**src/rtl/req_encoder_rr.sv**
```systemverilog
// Sequential round-robin request encoder: latches request pulses as sticky pending
// bits and offers one granted source index at a time on a valid/ready port.
module req_encoder_rr #(
  parameter int N = 4,
  parameter int W = 2
) (
  input  logic         clk,
  input  logic         rst_n,
  input  logic         en,
  input  logic         clr,
  input  logic [N-1:0] req,
  output logic         out_valid,
  input  logic         out_ready,
  output logic [W-1:0] out_idx,
  output logic [N-1:0] pending,
  output logic         overflow
);

  typedef enum logic {
    IDLE = 1'b0,
    HOLD = 1'b1
  } state_t;

  localparam logic [N-1:0] ONE     = {{(N-1){1'b0}}, 1'b1};
  localparam logic [W-1:0] LAST_IDX = W'(N - 1);

  state_t         state_q;
  state_t         state_d;
  logic [W-1:0]   ptr;
  logic [W-1:0]   ptr_d;
  logic [W-1:0]   idx_d;
  logic           valid_d;
  logic [N-1:0]   pending_d;
  logic           overflow_d;
  logic           handshake;
  logic [N-1:0]   served;
  logic           sel_found;
  logic [W-1:0]   sel_idx;

  // Round-robin search over the registered pending vector, starting at ptr and
  // wrapping at N (not 2**W), so non-power-of-two N never yields an index >= N.
  always_comb begin
    int           j;
    logic [W-1:0] cand;
    // NOTE: every signal written in always_comb gets a default first; a path
    // that leaves one unassigned infers a latch.
    sel_found = 1'b0;
    sel_idx   = '0;
    j         = 0;
    cand      = '0;
    for (int i = 0; i < N; i++) begin
      j = int'(ptr) + i;
      if (j >= N) j = j - N;
      cand = W'(j);
      if (!sel_found && pending[cand]) begin
        sel_found = 1'b1;
        sel_idx   = cand;
      end
    end
  end

  // Capture path: the bit being served this cycle is cleared, but a request on
  // that same bit re-arms it and does not count as an overflow.
  always_comb begin
    handshake  = out_valid & out_ready;
    served     = handshake ? (ONE << out_idx) : '0;
    pending_d  = (pending & ~served) | (en ? req : '0);
    overflow_d = en & (|(req & pending & ~served));
  end

  always_comb begin
    state_d = state_q;
    valid_d = out_valid;
    idx_d   = out_idx;
    ptr_d   = ptr;
    unique case (state_q)
      IDLE: begin
        if (sel_found) begin
          idx_d   = sel_idx;
          valid_d = 1'b1;
          state_d = HOLD;
        end
      end
      HOLD: begin
        if (out_ready) begin
          valid_d = 1'b0;
          ptr_d   = (out_idx == LAST_IDX) ? '0 : out_idx + 1'b1;
          state_d = IDLE;
        end
      end
      default: begin
        valid_d = 1'b0;
        state_d = IDLE;
      end
    endcase
  end

  // NOTE: sequential state uses non-blocking assignments only, so every register
  // samples the pre-edge values regardless of statement order.
  always_ff @(posedge clk or negedge rst_n) begin
    if (!rst_n) begin
      state_q   <= IDLE;
      out_valid <= 1'b0;
      out_idx   <= '0;
      ptr       <= '0;
      pending   <= '0;
      overflow  <= 1'b0;
    end else if (clr) begin
      // clr wins over both capture and handshake in the same cycle.
      state_q   <= IDLE;
      out_valid <= 1'b0;
      out_idx   <= '0;
      ptr       <= '0;
      pending   <= '0;
      overflow  <= 1'b0;
    end else begin
      state_q   <= state_d;
      out_valid <= valid_d;
      out_idx   <= idx_d;
      ptr       <= ptr_d;
      pending   <= pending_d;
      overflow  <= overflow_d;
    end
  end

endmodule

```
**config.mk**
```make
export PLATFORM = asap7
export DESIGN_NAME = req_encoder_rr
export DESIGN_NICKNAME = d
export VERILOG_FILES = /design/src/rtl/req_encoder_rr.sv
export SDC_FILE = /design/constraint.sdc
export NUM_CORES = 1
export LEC_CHECK = 0
export BUFFER_PORTS_ARGS = -buffer_cell BUFx2_ASAP7_75t_R
export CAP_MARGIN = 30
export CORE_ASPECT_RATIO = 1.2
export CORE_MARGIN = 2
export CORE_UTILIZATION = 48
export CORNER = TC
export CTS_CLUSTER_DIAMETER = 25
export CTS_CLUSTER_SIZE = 10
export DETAILED_ROUTE_END_ITERATION = 7
export GPL_TIMING_DRIVEN = 1
export PLACE_DENSITY = 0.75
export RECOVER_POWER = 100
export SYNTH_ARGS = -nofsm -noshare
export SYNTH_HDL_FRONTEND = slang
export SYNTH_SLANG_ARGS = --single-unit
export TNS_END_PERCENT = 1
```
**constraint.sdc**
```tcl
# times in ps, capacitances in fF
create_clock -name clk -period 178 [get_ports clk]
set_input_delay 26.7 -clock clk [delete_from_list [all_inputs] [get_ports clk]]
set_output_delay 26.7 -clock clk [all_outputs]
set_load 0.5 [all_outputs]
```
==> qor.txt, run 1 <==
Antenna Nets Post-Route = 0
Reg clk slew, reported paths = 20 ps
initial core utilization = 50.7%
setup violators final = 15
Cell Chain, Critical Path = AND4x1 -> OR2x2 -> NOR2x1 -> AO32x1
final wirelength = 240 um
Finished Layout Cells = 159
worst setup margin = -23.2 ps
via/cell ratio = 5.70
Initial DRC Count = 15
nets = 133
RSZ-0062 raised after global routing = yes
Buffers on Ports = 16
width of the chip = 8.19 um
# DRC = 0
detailed-route via count = 906
Max Clk Rate = 4970 MHz
clock latency on the worst-skew pair = 40 ps
Slowest Stage Delay on Critical Path = 77 ps
CTS tree = done
# Max-Cap Violations = 0
htree depth = 1
CTS sink cnt = 11
crit path launch type = flip-flop
row count = 18
Tcrit/Tclk final = 113%
worst rel slew slack = 82.8%
Num CTS Buffers = 3
Ant. Diodes = 0
synthesized flop and latch total = 11
Syn Area/Cell = 0.135 um^2
register area = 4.17 um^2
placed insts = 150
Final Hold Vio Count = 0
Multi-input gate area = 5.12 um^2
Root Buffer Master = BUFx2
largest net degree at the start of global routing = 12
Cell Pwr Density = 12600 mW/mm^2
status = finished with violations
maximum buffer depth of the clock tree = 2
final core utilization = 75.4%
Pre-Repair DR Iteration Count = 4
Synth top area share = 41.3%
Cells after Synth = 75
failing checks = negative setup slack
core area = 19.9 um^2
Yosys top cell by area = DFFASRHQNx1
Crit path max-delay family = simple AND/OR/NAND/NOR gates
Synth Warn # = 1
Lkg Pwr = 12.0 nW
Post-Route Skew = 2.81 ps
Max FO, Critical Path = 6
GP Congestion = 0.512
GRT Overall Usage = 4.15%
first-pass GRT wire length = 394 um
vias in the first global route = 904
Buf/Inv on CP = 0
Synth Cell Area = 10.1 um^2
crit path time final = 201 ps
Worst Path Arrival = 236 ps
maximum VDD drop = 3.95 mV
final slew viol count = 0
Crit. End Element = flip-flop
Worst Path Required = 213 ps
worst hold path class = in -> reg
total die area = 73.9 um^2
critical path class = reg -> reg
layout cell share with drive strength beyond 1 = 52.0%
Fill cells = 118
most frequent cells in the layout = 18 x BUFx3, 16 x BUFx2, 11 x DFFASRHQNx1, 11 x TIEHIx1, 7 x INVx1
Slew @ Worst Pin = 54.9 ps
IO Pins = 17
grt ovf = 0
slowest CP cell = DFFASRHQNx1
hpwl dp = 193 um
routed wire length per instance = 1.51 um
count of different cell masters after synthesis = 25
commonest non-fill, non-tap cell in the layout = BUFx3
P&R area growth vs syn = 48.8%
worst slack at placement = -21.8 ps
post-synthesis sequential area ratio = 41.3%
die height = 9.03 um
synth top area cells = DFFASRHQNx1 41%, NAND2x1 5.2%, OA21x2 5.1%
## Yosys cell counts
library cell and instances:
AO32x1 2, OR2x2 2, AOI21x1 1, INVx3 3, BUFx2 1, TIEHIx1 1
NOR2x1 5, OA211x2 4, AND4x1 3, OR3x1 3, AO21x1 2, AND3x1 2
OAI22x1 1, DFFASRHQNx1 11, INVx1 9, AOI211x1 1, AO22x1 1, OA33x2 1
AND2x2 5, INVx4 1, XOR2x2 1, NAND2x1 6, OR4x1 3, AO31x2 1
OA21x2 5
## worst register-to-register path, delay by kind of cell (launching register included)
family / cells / stage delay (ps)
AOI/OAI and AO/OA: 1 / 35
and+or+nand+nor: 3 / 84
DFF: 1 / 77
## per-layer routing
metal / track usage (%) / wire, um / vias to the layer above
M1: - / - / 345
M2: 7.31 / 75 / 478
M3: 8.71 / 119 / 74
M4: 2.32 / 32 / 9
M5: 1.94 / 13 / 0
M6: 0 / 0 / 0
M7: 0 / 0 / -
## through the flow
stage	total power, mW	TNS, ps	instance area (um^2)	hold slack (ps)
after floorplan	0.107	-54.2	10.5	5.54
after global placement	0.135	-63.4	14.0	30.9
after detailed placement	0.136	-70.4	14.0	30.9
after CTS	0.188	-216	14.9	10.6
after global routing	0.196	-300	15.0	9.87
final	0.190	-214	15.0	9.85
## worst paths after layout
kind | depth (start not counted) | slack (ps) | end | startpoint
worst max-delay path | 4 | -23 | out_idx[0] | pending[0]
worst min-delay path | 2 | 10 | out_idx[1] | clr
worst max register to register | 4 | -23 | out_idx[0] | pending[0]
worst min register to register | 2 | 81 | state_q | state_q
max in group asynchronous | 3 | 146 | pending[2] | rst_n
min in group asynchronous | 3 | 13 | ptr[1] | rst_n
## repair_timing
| item | CTS | global route |
|---|---|---|
| hold buffers | 2 | 0 |
| resized for setup | 12 | 1 |
| setup buffers | 2 | 1 |
| setup endpoints to repair | 15 | 16 |
| hold endpoints to repair | 11 | 0 |
| pin swaps | 2 | 2 |
## state kept, by name, indices dropped and copies added, names as in the netlist
name	cells
pending	4
ptr	2
out_idx	2
overflow	1
state_q	1
out_valid	1
## cell families after synthesis
logic type	after synthesis	share of synthesized area (%)
DFF	11	41.3
xor gates and xnor gates	1	1.59
other	1	0.433
buffers and inverters	14	7.65
and+or+nand+nor	29	26.0
AOI/OAI and AO/OA	19	23.1
## power breakdown
group          internal, mW  total (mW)  switching [mW]  leakage, nW
clock                0.0228      0.0470          0.0242        0.273
sequential           0.0577      0.0650         0.00732         1.71
combinational        0.0443      0.0779          0.0336         10.0
total                 0.125       0.190          0.0651         12.0
## cell type report
| cell class | count | share of cell area, % |
|---|---|---|
| Tie cell | 11 | 3.20 |
| Tap cell | 36 | 6.98 |
| Multi-Input combinational cell | 49 | 34.0 |
| Inverter | 13 | 4.95 |
| Clock buffer | 4 | 1.94 |
| Timing Repair Buffer | 35 | 21.1 |
| Sequential cell | 11 | 27.7 |
No activity file was read; power rests on OpenSTA's default activity.
==> run 2: changes to the inputs <==
--- a/config.mk
+++ b/config.mk
@@ -5,7 +5,7 @@
 export SDC_FILE = /design/constraint.sdc
 export NUM_CORES = 1
 export LEC_CHECK = 0
-export BUFFER_PORTS_ARGS = -buffer_cell BUFx2_ASAP7_75t_R
+export BUFFER_PORTS_ARGS = -buffer_cell BUFx4_ASAP7_75t_R
 export CAP_MARGIN = 30
 export CORE_ASPECT_RATIO = 1.2
 export CORE_MARGIN = 2
@@ -17,6 +17,7 @@
 export GPL_TIMING_DRIVEN = 1
 export PLACE_DENSITY = 0.75
 export RECOVER_POWER = 100
+export SETUP_SLACK_MARGIN = 20.0
 export SYNTH_ARGS = -nofsm -noshare
 export SYNTH_HDL_FRONTEND = slang
 export SYNTH_SLANG_ARGS = --single-unit
==> qor.txt, run 2 (synthesis gave the netlist of run 1 again) <==
Max FO, Critical Path = 5 (-1)
worst hold path class = in -> reg
Slowest Stage Delay on Critical Path = 78 ps (about the same)
grt ovf = 0 (unchanged)
Combinational Power Share = 46.7% (+5.7 points)
Antenna Nets Post-Route = 0 (unchanged)
# DRC = 0 (unchanged)
Worst Path Arrival = 240 ps (+4 ps)
Buffers on Ports = 16 (unchanged)
IO Pins = 17 (unchanged)
CTS sink cnt = 11 (unchanged)
worst setup margin = -27.3 ps (-4.13 ps)
GP Congestion = 0.512 (about the same)
die height = 9.03 um (unchanged)
clock share of power = 22.6% (-2.2 points)
Pre-Repair DR Iteration Count = 2 (-2)
NetSw = 0.0703 mW (+8.0%)
GRT M2 Usage = 8.12% (+0.81 points)
final wirelength = 282 um (+18%)
status = finished with violations
final slew viol count = 0 (unchanged)
Finished Layout Cells = 171 (+7.5%)
M4 usage = 2.05% (-0.28 points)
core area = 19.9 um^2 (unchanged)
commonest non-fill, non-tap cell in the layout = BUFx3
Setup TNS = -252 ps (-38.5 ps)
hpwl dp = 201 um (+4.1%)
Final Hold Vio Count = 0 (unchanged)
largest net degree at the start of global routing = 12 (unchanged)
maximum VDD drop = 5.41 mV (+37%)
# Max-Cap Violations = 0 (unchanged)
width of the chip = 8.19 um (unchanged)
most frequent cells in the layout = 22 x BUFx3, 12 x BUFx6f, 11 x DFFASRHQNx1, 11 x TIEHIx1, 10 x BUFx4
Crit. End Element = flip-flop
via/cell ratio = 5.73 (+0.58%)
CTS tree = done
slowest CP cell = DFFASRHQNx1
worst rel slew slack = 82.3% (-0.50 points)
Initial DRC Count = 3 (-12)
flop2flop setup slack = -27 ps (-4 ps)
initial core utilization = 50.7% (unchanged)
Int Power = 0.140 mW (+12%)
vias in the first global route = 966 (+6.9%)
layout cell share with drive strength beyond 1 = 55.6% (+3.5 points)
Cell Area, Placed = 14.5 um^2 (+4.0%)
GRT Overall Usage = 4.82% (+0.67 points)
htree depth = 1 (unchanged)
Post-Route Skew = 2.47 ps (-0.339 ps)
placed insts = 151 (+0.67%)
Slew @ Worst Pin = 56.5 ps (+1.59 ps)
nets = 145 (+9.0%)
number of flip-flops in the largest register = 4 (unchanged)
critical path class = reg -> reg
Reg clk slew, reported paths = 21 ps (about the same)
fin area = 16.8 um^2 (+12%)
sw frac = 33.5% (-0.85 points)
Lkg Pwr = 15.4 nW (+29%)
first-pass GRT wire length = 442 um (+12%)
Regs by FF count = pending: 4 flops, out_idx: 2 flops, ptr: 2 flops
maximum buffer depth of the clock tree = 2 (unchanged)
row count = 18 (unchanged)
Ant. Diodes = 0 (unchanged)
Max Clk Rate = 4870 MHz (-2.0%)
clock latency on the worst-skew pair = 40 ps (about the same)
crit path time final = 205 ps (+4.13 ps)
Worst Path Required = 213 ps (about the same)
Tcrit/Tclk final = 115% (+2.3 points)
failing checks = negative setup slack
crit path launch type = flip-flop
detailed-route via count = 980 (+8.2%)
Num CTS Buffers = 3 (unchanged)
Cell Chain, Critical Path = BUFx3 -> OA21x2 -> OA33x2 -> AO32x1
Root Buffer Master = BUFx2
routed wire length per instance = 1.65 um (+9.3%)
Seq pwr share = 30.6% (-3.6 points)
worst slack at placement = -21.5 ps (+0.273 ps)
Biggest register = pending
total die area = 73.9 um^2 (unchanged)
GR Layer Usage M3 = 11.2% (+2.5 points)
setup violators final = 15 (unchanged)
RSZ-0062 raised after global routing = yes
P&R area growth vs syn = 66.4%
busiest metal layer after global routing = M3
Cell Pwr Density = 12500 mW/mm^2 (-1.0%)
## run 2: changes by cell type in the layout (fill, tap and decap cells not counted)
| cell | change |
|---|---|
| BUFx2 | -10 |
| BUFx4 | +10 |
| BUFx6f | +7 |
| BUFx3 | +4 |
| INVx2 | -2 |
| BUFx4f | +1 |
| INVx1 | +1 |
| INVx3 | +1 |
## run 2: stage by stage
step / hold WS [ps] / util (%) / power [mW]
5_1_grt: 6.33 / 84.3 / 0.217
3_3_place_gp: 31.0 / 72.8 / 0.141
6_report: 8.33 / 84.3 / 0.210
4_1_cts: 8.20 / 83.4 / 0.207
3_5_place_dp: 31.2 / 72.8 / 0.142
2_1_floorplan: 5.54 / - / 0.107
## run 2: worst paths after layout
kind,from,end,depth (start not counted)
worst max-delay path,pending[0],out_idx[0],4
worst min-delay path,clr,out_idx[1],2
worst max register to register,pending[0],out_idx[0],4
worst min register to register,state_q,state_q,2
max in group asynchronous,rst_n,out_idx[0],3
min in group asynchronous,rst_n,pending[3],3
## run 2: timing repair
action / in CTS / in global routing
pin swaps: 10 / 2
hold buffers: 2 / 0
endpoints found under the hold margin: 11 / 0
endpoints found under the setup margin: 18 / 19
setup buffers: 13 / 1
resized for setup: 17 / 3
## run 2: cell type report
cell class | instances | area, um^2
repair buffers | 47 | 4.96
tie cells | 11 | 0.481
flip-flops and latches | 11 | 4.17
clock buffers | 4 | 0.292
multi-input cells | 49 | 5.12
fillers | 83 | 3.13
inverters | 13 | 0.744
well taps | 36 | 1.05
## run 2: critical path, delay by kind of cell (launching register included)
family | cells | cell delay (ps)
DFF | 1 | 78
AOI/OAI and AO/OA | 3 | 91
buffers and inverters | 1 | 30
## run 2: metal layers
| layer | share of wire [%] | routed length (um) |
|---|---|---|
| M2 | 30 | 84 |
| M3 | 55 | 154 |
| M4 | 11 | 30 |
| M5 | 4.3 | 12 |
| M6 | 0 | 0 |
| M7 | 0 | 0 |
## run 2: power groups by stage
stage	clock, mW	combinational [mW]	sequential (mW)
floorplan	0	0.0396	0.0675
global placement	0	0.0745	0.0661
detailed placement	0	0.0753	0.0664
CTS	0.0481	0.0947	0.0643
global route	0.0511	0.102	0.0647
finish	0.0476	0.0982	0.0644
==> run 3: changes to the inputs <==
--- a/config.mk
+++ b/config.mk
@@ -14,8 +14,8 @@
 export CTS_CLUSTER_DIAMETER = 25
 export CTS_CLUSTER_SIZE = 10
 export DETAILED_ROUTE_END_ITERATION = 7
-export GPL_TIMING_DRIVEN = 1
-export PLACE_DENSITY = 0.75
+export GPL_TIMING_DRIVEN = 0
+export PLACE_DENSITY = 0.79
 export RECOVER_POWER = 100
 export SETUP_SLACK_MARGIN = 20.0
 export SYNTH_ARGS = -nofsm -noshare
==> qor.txt, run 3 (synthesis gave the netlist of run 1 again) <==
slowest CP cell = DFFASRHQNx1
Finished Layout Cells = 152 (-11%)
worst slack at placement = -24.4 ps (-2.89 ps)
GR Layer Usage M3 = 8.37% (-2.8 points)
RSZ-0062 raised after global routing = yes
grt ovf = 0 (unchanged)
Regs by FF count = pending: 4 flops, out_idx: 2 flops, ptr: 2 flops
NetSw = 0.0655 mW (-6.9%)
failing checks = negative setup slack
Worst Path Arrival = 239 ps (about the same)
Seq pwr share = 35.0% (+4.4 points)
Post-Route Skew = 2.55 ps (+0.0811 ps)
row count = 18 (unchanged)
R2R Path End = out_idx[0]
core area = 19.9 um^2 (unchanged)
IO Pins = 17 (unchanged)
Buf/Inv on CP = 1 (unchanged)
hpwl dp = 178 um (-11%)
R2R Path Start = pending[2]
P&R area growth vs syn = 45.3%
Max FO, Critical Path = 5 (unchanged)
Initial DRC Count = 11 (+8)
final slew viol count = 0 (unchanged)
maximum buffer depth of the clock tree = 2 (unchanged)
M2 WL = 74 um (-12%)
Ant. Diodes = 0 (unchanged)
crit path time final = 201 ps (-4.11 ps)
initial core utilization = 50.7% (unchanged)
Slowest Stage Delay on Critical Path = 78 ps (about the same)
largest net degree at the start of global routing = 10 (-2)
Pre-Repair DR Iteration Count = 2 (unchanged)
GP Congestion = 0.500 (-2.4%)
# Max-Cap Violations = 0 (unchanged)
htree depth = 1 (unchanged)
M4 usage = 2.49% (+0.44 points)
Num CTS Buffers = 3 (unchanged)
worst setup margin = -23.2 ps (+4.11 ps)
Slew @ Worst Pin = 57.2 ps (+0.701 ps)
status = finished with violations
busiest metal layer after global routing = M3
Int Power = 0.122 mW (-13%)
Antenna Nets Post-Route = 0 (unchanged)
most frequent cells in the layout = 11 x DFFASRHQNx1, 11 x TIEHIx1, 9 x BUFx4
Crit path max-delay family = flip-flops
clock latency on the worst-skew pair = 41 ps (about the same)
M3 routed WL = 121 um (-21%)
Lkg Pwr = 11.5 nW (-25%)
Buffers on Ports = 15 (-1)
CP endpoint = out_idx[0]
# DRC = 0 (unchanged)
GRT M2 Usage = 7.51% (-0.61 points)
placed insts = 136 (-9.9%)
worst hold path class = in -> async
maximum VDD drop = 4.16 mV (-23%)
Setup TNS = -171 ps (+80.7 ps)
Worst Path Required = 216 ps (+3 ps)
M4 WL post-DR = 32 um (+6.7%)
Final Hold Vio Count = 0 (unchanged)
total power = 0.188 mW (-11%)
CTS tree = done
worst rel slew slack = 82.1% (-0.22 points)
crit path launch type = flip-flop
worst r2r path cells = 4 (unchanged)
Biggest register = pending
sw frac = 34.9% (+1.4 points)
detailed-route via count = 853 (-13%)
Crit. End Element = flip-flop
final wirelength = 237 um (-16%)
vias in the first global route = 835 (-14%)
routed wire length per instance = 1.56 um (-5.5%)
Tcrit/Tclk final = 113% (-2.3 points)
Cell Pwr Density = 12800 mW/mm^2 (+2.2%)
layout cell share with drive strength beyond 1 = 48.3% (-7.3 points)
number of flip-flops in the largest register = 4 (unchanged)
Fin Hold WS = 8.96 ps (+0.630 ps)
Root Buffer Master = BUFx2
flop2flop setup slack = -23 ps (+4 ps)
Critical Path Stages = 4 (unchanged)
clock share of power = 25.6% (+3.0 points)
GRT Overall Usage = 4.02% (-0.80 points)
width of the chip = 8.19 um (unchanged)
via/cell ratio = 5.61 (-2.1%)
nets = 126 (-13%)
Cell Chain, Critical Path = BUFx3 -> OR2x2 -> OA33x2 -> AO32x1
Max Clk Rate = 4970 MHz (+2.0%)
die height = 9.03 um (unchanged)
total die area = 73.9 um^2 (unchanged)
CP startpoint = pending[2]
Reg clk slew, reported paths = 22 ps (about the same)
Combinational Power Share = 39.3% (-7.4 points)
critical path class = reg -> reg
first-pass GRT wire length = 384 um (-13%)
setup violators final = 13 (-2)
CTS sink cnt = 11 (unchanged)
==> run 3: worst min path at each step <==
stage	from	to	slack, ps	cells past startpoint
detailed placement	rst_n	ptr[0]	31	1
CTS	clr	out_idx[1]	10	2
global placement	rst_n	ptr[1]	31	1
finish	rst_n	out_idx[0]	9	3
floorplan	rst_n	out_idx[0]	6	0
global route	clr	out_idx[1]	9	2
==> run 3: power by group through the flow <==
| stage | clock (mW) | sequential (mW) | combinational [mW] |
|---|---|---|---|
| final | 0.0481 | 0.0657 | 0.0738 |
| after global routing | 0.0499 | 0.0661 | 0.0769 |
| after floorplan | 0 | 0.0675 | 0.0396 |
| after global placement | 0 | 0.0687 | 0.0573 |
| after detailed placement | 0 | 0.0690 | 0.0578 |
| after CTS | 0.0470 | 0.0655 | 0.0720 |
==> run 3: what timing repair did <==
| action | in CTS | in global routing |
|---|---|---|
| setup buffers | 8 | 1 |
| pin swaps | 11 | 4 |
| endpoints found under the hold margin | 11 | 0 |
| cloned | 0 | 0 |
| setup endpoints to repair | 17 | 19 |
| resized for setup | 9 | 4 |
| hold buffers | 3 | 0 |
==> run 3: layout make-up <==
cell class | count | area, um^2
Buffer | 1 | 0.0729
Inverter | 13 | 0.729
Sequential cell | 11 | 4.17
Clock buffer | 4 | 0.292
Fill cell | 109 | 5.26
Tie cell | 11 | 0.481
Tap cell | 36 | 1.05
Multi-Input combinational cell | 49 | 5.12
Timing Repair Buffer | 27 | 2.77
==> run 3: routing by layer <==
layer,vias up,part of all wire (%)
M5,0,3.8
M4,11,14
M2,454,31
M1,331,-
M3,57,51
M7,-,0
M6,0,0
==> run 3: stage by stage <==
step / util, % / area, um^2
after floorplan: - / 10.5
after global placement: 65.8 / 13.1
after detailed placement: 65.8 / 13.1
after CTS: 73.0 / 14.6
after global routing: 73.6 / 14.7
final: 73.6 / 14.7
==> run 3: worst reg2reg max path: cells and delay by family (launching register included) <==
family | cells | stage delay [ps]
and+or+nand+nor | 1 | 23
AOI/OAI and AO/OA | 2 | 67
buffers and inverters | 1 | 31
DFF | 1 | 78
